[src/rtl/fpga2_selfcheck.sv]
// Hex digit to 7-segment decoder with an independently predicted Berger check symbol.
// One cycle latency; the two-rail checker output is combinational from the registered outputs.
module fpga2_selfcheck (
  input  logic clk,
  input  logic rst,
  input  logic a,
  input  logic b,
  input  logic c,
  input  logic d,
  output logic g0,
  output logic g1,
  output logic g2,
  output logic g3,
  output logic g4,
  output logic g5,
  output logic g6,
  output logic e,
  output logic f,
  output logic g,
  output logic x,
  output logic y
);

  logic [3:0] w_digit;
  logic [6:0] w_seg;    // bit 6 = g0 (segment a) ... bit 0 = g6 (segment g)
  logic [2:0] w_chk;
  logic [2:0] w_zeros;
  logic [6:0] r_seg;
  logic [2:0] r_chk;

  assign w_digit = {a, b, c, d};

  always_comb begin
    w_seg = 7'b0000000;
    case (w_digit)
      4'h0: w_seg = 7'b1111110;
      4'h1: w_seg = 7'b0110000;
      4'h2: w_seg = 7'b1101101;
      4'h3: w_seg = 7'b1111001;
      4'h4: w_seg = 7'b0110011;
      4'h5: w_seg = 7'b1011011;
      4'h6: w_seg = 7'b1011111;
      4'h7: w_seg = 7'b1110000;
      4'h8: w_seg = 7'b1111111;
      4'h9: w_seg = 7'b1111011;
      4'hA: w_seg = 7'b1110111;
      4'hB: w_seg = 7'b0011111;
      4'hC: w_seg = 7'b1001110;
      4'hD: w_seg = 7'b0111101;
      4'hE: w_seg = 7'b1001111;
      4'hF: w_seg = 7'b1000111;
      default: w_seg = 7'b0000000;
    endcase
  end

  // Check symbol comes straight from the digit so a segment-logic fault cannot track into it.
  always_comb begin
    w_chk = 3'd0;
    case (w_digit)
      4'h0: w_chk = 3'd1;
      4'h1: w_chk = 3'd5;
      4'h2: w_chk = 3'd2;
      4'h3: w_chk = 3'd2;
      4'h4: w_chk = 3'd3;
      4'h5: w_chk = 3'd2;
      4'h6: w_chk = 3'd1;
      4'h7: w_chk = 3'd4;
      4'h8: w_chk = 3'd0;
      4'h9: w_chk = 3'd1;
      4'hA: w_chk = 3'd1;
      4'hB: w_chk = 3'd2;
      4'hC: w_chk = 3'd3;
      4'hD: w_chk = 3'd2;
      4'hE: w_chk = 3'd2;
      4'hF: w_chk = 3'd3;
      default: w_chk = 3'd0;
    endcase
  end

  always_ff @(posedge clk) begin
    if (rst) begin
      r_seg <= 7'b0000000;
      r_chk <= 3'b111;
    end else begin
      r_seg <= w_seg;
      r_chk <= w_chk;
    end
  end

  always_comb begin
    w_zeros = 3'd0;
    for (int i = 0; i < 7; i++) begin
      w_zeros = w_zeros + {2'b00, ~r_seg[i]};
    end
  end

  assign {g0, g1, g2, g3, g4, g5, g6} = r_seg;
  assign {e, f, g} = r_chk;

  // Rail 0 is held high so the checker only ever emits 10 (ok) or 11 (error).
  assign x = 1'b1;
  assign y = (w_zeros != r_chk);

endmodule

[config.mk]
export PLATFORM = ihp-sg13g2
export DESIGN_NAME = fpga2_selfcheck
export DESIGN_NICKNAME = d
export VERILOG_FILES = /design/src/rtl/fpga2_selfcheck.sv
export SDC_FILE = /design/constraint.sdc
export NUM_CORES = 1
export LEC_CHECK = 0
export CELL_PAD_IN_SITES_DETAIL_PLACEMENT = 1
export CELL_PAD_IN_SITES_GLOBAL_PLACEMENT = 2
export CORE_AREA = 20 20 83 86
export CTS_BUF_LIST = sg13g2_buf_2
export DETAILED_ROUTE_END_ITERATION = 8
export DIE_AREA = 0 0 103 106
export DONT_BUFFER_PORTS = 1
export PLACE_DENSITY = 0.88
export RECOVER_POWER = 100
export SLEW_MARGIN = 20
export SYNTH_ARGS = -nofsm -noshare
export SYNTH_HDL_FRONTEND = slang
export SYNTH_SLANG_ARGS = --single-unit
export TNS_END_PERCENT = 1
[constraint.sdc]
create_clock -name clk -period 4.2 [get_ports clk]
set_clock_uncertainty 0.1 [all_clocks]
set_input_delay 1.26 -clock clk [delete_from_list [all_inputs] [get_ports clk]]
set_output_delay 1.26 -clock clk [all_outputs]
set_load 0.01 [all_outputs]
==> results of run 1 <==
## through the flow
step	instances	power [mW]	hold slack [ns]
after floorplan	116	0.186	1.33
after global placement	111	0.190	1.22
after detailed placement	111	0.193	1.22
after CTS	114	0.222	1.06
after global routing	114	0.231	1.06
final	114	0.220	1.06
## cell families after synthesis
group / synth area share [%]
flip-flops: 33.8
AO/OA/AOI/OAI: 21.5
other: 0.501
XOR/XNOR: 9.02
AND/OR/NAND/NOR: 27.3
buffers and inverters: 5.26
multiplexers: 2.51
## path summary, 6_finish.rpt
| check | startpoint | cells past startpoint | to | slack, ns |
|---|---|---|---|---|
| min | rst | 1 | r_seg[6] | 1.06 |
| max | r_seg[4] | 8 | y | 1.28 |
## cell type report
cell class	count	share of cell area [%]
inverter	6	2.18
multi-input combinational	83	57.6
tie	11	5.32
timing repair buffer	1	0.484
clock buffer	3	1.81
sequential	10	32.6
## registers in the layout, summed over array words and instances (netlist names)
signal,cells
r_seg,7
r_chk,3
## power breakdown
| group | switching [mW] | internal [mW] | total, mW |
|---|---|---|---|
| Sequential | 0.00816 | 0.133 | 0.141 |
| Clock | 0.0159 | 0.0141 | 0.0301 |
| Combinational | 0.0239 | 0.0246 | 0.0485 |
| Total | 0.0479 | 0.172 | 0.220 |
## layer usage
metal   up-vias  part of all wire (%)  track usage [%]
Metal5        -                     0                0
Metal4        0                   1.3                0
Metal3        6                    40             4.54
Metal2      308                    58             10.6
Metal1      381                     -                -
## placed cells by master (no fill, tap or decap), drive strengths merged
cell type | Yosys | layout
tiehi | 1 | 11
o21ai | 10 | 10
dfrbpq | 10 | 10
nor2 | 9 | 9
a21oi | 9 | 9
xnor2 | 6 | 6
or2 | 6 | 6
inv | 6 | 6
a221oi | 6 | 6
nor2b | 5 | 5
nand2 | 5 | 5
nor3 | 4 | 4
nand2b | 4 | 4
buf | 6 | 4
xor2 | 3 | 3
and2 | 3 | 3
nand3 | 3 | 3
a21o | 2 | 2
nor4 | 2 | 2
mux2 | 2 | 2
a22oi | 2 | 2
or3 | 1 | 1
and4 | 1 | 1
==> flow_metrics.tcl, run 1 <==
set metrics [dict create \
    hold_viol_final 0 \
    yosysTopAreaCell "dfrbpq_1" \
    num-fill-cells 281 \
    worst_slew_pin_slew_ns 0.201 \
    slew-limit-headroom_pct 92.0 \
    dr_wl_metal3_mm 1.10 \
    grt_pass1_vias 680 \
    yosys_most_used_dff "dfrbpq_1" \
    drive_gt1_share_pct 5.26 \
    ios 18 \
    numCtsBuffers 3 \
    yosysWarnings 1 \
    cts.clk_slew.worst_paths_ns 0.05 \
    antenna_found_initial 0 \
    metal2Wirelength_mm 1.58 \
    via_per_inst 6.10 \
    die-area_sq_mm 0.0109 \
    multiInputGateArea_sq_um 864 \
    setup_ws_ns 1.28 \
    ys_seq_elements 10 \
    die_height_um 106 \
    fin_crit_ns 2.92 \
    clkSinkCount 10 \
    synth_common_cells "10 x dfrbpq_1, 10 x o21ai_1, 9 x nor2_1, 8 x a21oi_1" \
    endpoint_kind "output pin" \
    drv_cap 0 \
    finalSetupViolCount 0 \
    max-clock-path-buffers 2 \
    slowest_stage "mux2_1" \
    max_freq_mhz 343 \
    p_per_area_mw_per_mm2 147 \
    ir_drop_mv 1.39 \
    cp_top_family "compound AO/OA/AOI/OAI gates" \
    fp.dieW_um 103 \
    post_cts_resized 0 \
    taps 0 \
    yosys-top-cells-area "dfrbpq_1 34%, o21ai_1 6.3%, a221oi_1 6.0%, xnor2_1 6.0%, a21oi_1 5.0%" \
    fin_nets 122 \
    ys_types 26 \
    num_vias 695 \
    cp_max_fo 8 \
    firstDrtPassIters 4 \
    drv_fanout 0 \
    portBuffers 0 \
    synth_area_sq_mm 0.00145 \
    wl_mm 2.71 \
    place_area_sq_mm 0.00148 \
    grt_max_degree 16 \
    static-leakage-power_nw 136 \
    post-cts-setup-buffer-count 0 \
    min_period_over_period_pct 69.5 \
    ctsHoldBuffers 0 \
    clock-root-buffer "buf_2" \
    post-route-drc-count 0 \
    place_ws_ns 1.50 \
    rsz0062_at_grt "false" \
    worst-path-buf-inv 1 \
    critPathArrivalTime_ns 1.56 \
    gp_congestion 0.486 \
    hp-class "primary input to flop" \
    cts_tree "done" \
    wl_per_cell_um 23.8 \
    diodes 0 \
    start_kind "flop" \
    num_rows 16 \
    outcome "complete, no violations" \
    required_ns 2.84 \
    start_util_pct 38.4 \
    track_usage_pct 3.55 \
    fin_setup_tns_ns 0 \
    h-tree-depth 1 \
    drv_slew 0 \
    yosys.area.top_type_share_pct 33.8 \
    avgSynthCellArea_sq_um 13.7 \
    dpl.hpwl_mm 2.24 \
    core_sq_mm 0.00377 \
    antenna_left 0 \
    grt.overflow.total 0 \
    dr_wl_metal4_um 36 \
    path_class "flop to output pin" \
    final_area_sq_mm 0.00150 \
    grt_pass1_wl_mm 4.34 \
    ys_seq_area_share_pct 33.8 \
    fin_util_pct 39.8 \
    path_cells "buf_1 -> a21o_1 -> a21oi_2 -> nor4_1 -> xnor2_1 -> mux2_1 -> a22oi_1 -> nand2b_1" \
    max_stage_delay_ns 0.21 \
    synthCells 106 \
    regArea_sq_um 490 \
    area_delta_synth_final_pct 3.63 \
    drtIter0Drc 75 \
]
No activity file was read; power rests on OpenSTA's default activity.
==> inputs of run 2 (changes only) <==
--- a/config.mk
+++ b/config.mk
@@ -7,12 +7,12 @@
 export LEC_CHECK = 0
 export CELL_PAD_IN_SITES_DETAIL_PLACEMENT = 1
 export CELL_PAD_IN_SITES_GLOBAL_PLACEMENT = 2
-export CORE_AREA = 20 20 83 86
+export CORE_MARGIN = 20
+export CORE_UTILIZATION = 36
 export CTS_BUF_LIST = sg13g2_buf_2
 export DETAILED_ROUTE_END_ITERATION = 8
-export DIE_AREA = 0 0 103 106
 export DONT_BUFFER_PORTS = 1
-export PLACE_DENSITY = 0.88
+export PLACE_DENSITY = 0.89
 export RECOVER_POWER = 100
 export SLEW_MARGIN = 20
 export SYNTH_ARGS = -nofsm -noshare
==> constraint.sdc (replaced) <==
create_clock -name clk -period 2.64 [get_ports clk]
set_clock_uncertainty 0.1 [all_clocks]
set_input_delay 0.792 -clock clk [delete_from_list [all_inputs] [get_ports clk]]
set_output_delay 0.792 -clock clk [all_outputs]
set_load 0.01 [all_outputs]
==> run 2 against run 1 <==
Via count is 5.0% higher; count of clock-buffer cells in the layout stayed put; non-clock buffer count stayed put; largest power group unchanged; sequential power is 60% higher.
==> flow_metrics.tcl, run 2 (synthesis results as in run 1) <==
set metrics [dict create \
    outcome "complete, no violations" \
    static-leakage-power_nw 135 \
    whs_ns 0.588 \
    wl_mm 2.85 \
    worst_slew_pin_slew_ns 0.213 \
    max-clock-path-buffers 2 \
    fin_crit_ns 2.39 \
    cts.clk_slew.worst_paths_ns 0.05 \
    track_usage_pct 3.84 \
    drv_slew 0 \
    post-cts-setup-buffer-count 0 \
    ir_drop_mv 1.41 \
    taps 0 \
    fin_nets 122 \
    final_cells 114 \
    gp_congestion 0.488 \
    num_vias 730 \
    path_cells "buf_1 -> or2_1 -> a21oi_2 -> nor4_2 -> xnor2_1 -> mux2_1 -> a22oi_1 -> nand2b_1" \
    critPathArrivalTime_ns 1.50 \
    portBuffers 0 \
    ctsHoldBuffers 0 \
    regMostFlops "r_seg" \
    grt_max_degree 16 \
    p_per_area_mw_per_mm2 235 \
    numCtsBuffers 3 \
    area_delta_synth_final_pct 4.39 \
    max_freq_mhz 418 \
    hold_viol_final 0 \
    endpoint_kind "output pin" \
    finalSetupViolCount 0 \
    max_stage_delay_ns 0.24 \
    drive_gt1_share_pct 6.14 \
    wl_per_cell_um 25.0 \
    path_class "flop to output pin" \
    layout_common_cells "11 x tiehi, 10 x o21ai_1, 10 x dfrbpq_1" \
    post-route-drc-count 0 \
    dpl.hpwl_mm 2.29 \
    h-tree-depth 1 \
    fin_setup_tns_ns 0 \
    cts_tree "done" \
    rsz0062_at_grt "false" \
    largest_reg_flops 7 \
    placed_cells 111 \
    diodes 0 \
    min_to "r_seg[2]" \
    drtIter0Drc 43 \
    hp-start "rst" \
    start_util_pct 38.1 \
    top_regs "r_seg (7), r_chk (3)" \
    min_period_over_period_pct 90.7 \
    fp.dieW_um 103 \
    drv_cap 0 \
    core_sq_mm 0.00380 \
    slowest_stage "dfrbpq_1" \
    required_ns 1.75 \
    final_common_cell "tiehi" \
    die_height_um 103 \
    grt_pass1_wl_mm 4.47 \
    grt_pass1_vias 698 \
    hp-class "primary input to flop" \
    start_kind "flop" \
    antenna_left 0 \
    clock-root-buffer "buf_2" \
    num-fill-cells 295 \
    slew-limit-headroom_pct 91.5 \
    clkSinkCount 10 \
    num_rows 16 \
    via_per_inst 6.40 \
    hold_depth 1 \
    post_cts_resized 0 \
    antenna_found_initial 0 \
    ios 18 \
    final_area_sq_mm 0.00151 \
    grt.overflow.total 0 \
    place_area_sq_mm 0.00148 \
    die-area_sq_mm 0.0107 \
    firstDrtPassIters 4 \
    drv_fanout 0 \
    cp_max_fo 6 \
    fin_util_pct 39.7 \
]
[run 2: cell types whose count changed in the layout (fill, tap and decap cells not counted)]
cell and delta:
nor4_2 +1, nor4_1 -1
[run 2: worst max path at each step]
stage,to,depth (start not counted),slack (ns),from
floorplan,y,7,0.63,r_seg[4]
global placement,y,8,0.50,r_seg[4]
detailed placement,y,8,0.41,r_seg[4]
CTS,y,8,0.23,r_seg[4]
global route,y,8,0.09,r_seg[4]
finish,y,8,0.25,r_seg[4]
[run 2: metrics by stage]
stage	setup WS, ns	power, mW
floorplan	0.632	0.296
global placement	0.500	0.303
detailed placement	0.412	0.307
CTS	0.227	0.357
global route	0.0946	0.375
finish	0.246	0.354
[run 2: area by class of cell]
cell class | instances | area, sq um | share of cell area, %
sequential | 10 | 490 | 32.4
tie | 11 | 79.8 | 5.28
inverter | 6 | 32.7 | 2.16
clock buffer | 3 | 27.2 | 1.80
multi-input combinational | 83 | 875 | 57.9
timing repair buffer | 1 | 7.26 | 0.480
[run 2: metal layers]
layer | vias up | wire length, um | GRT usage (%)
Metal2 | 339 | 1640 | 11.0
Metal3 | 12 | 1150 | 5.14
Metal5 | - | 0 | 0
Metal1 | 379 | - | -
Metal4 | 0 | 47 | 0
[run 2: power by group]
part | switching [mW] | total, mW | internal, mW
sequential | 0.0139 | 0.226 | 0.212
clock | 0.0274 | 0.0500 | 0.0225
combinational | 0.0387 | 0.0785 | 0.0398
total | 0.0800 | 0.354 | 0.274
[run 2: worst max-delay path: cells and delay by family, from the launching register on]
kind                      cells  cell delay, ns
muxes                         1            0.20
AOI/OAI and AO/OA             2            0.17
DFF                           1            0.24
xor gates and xnor gates      1            0.17
and+or+nand+nor               3            0.41
buffers and inverters         1            0.16
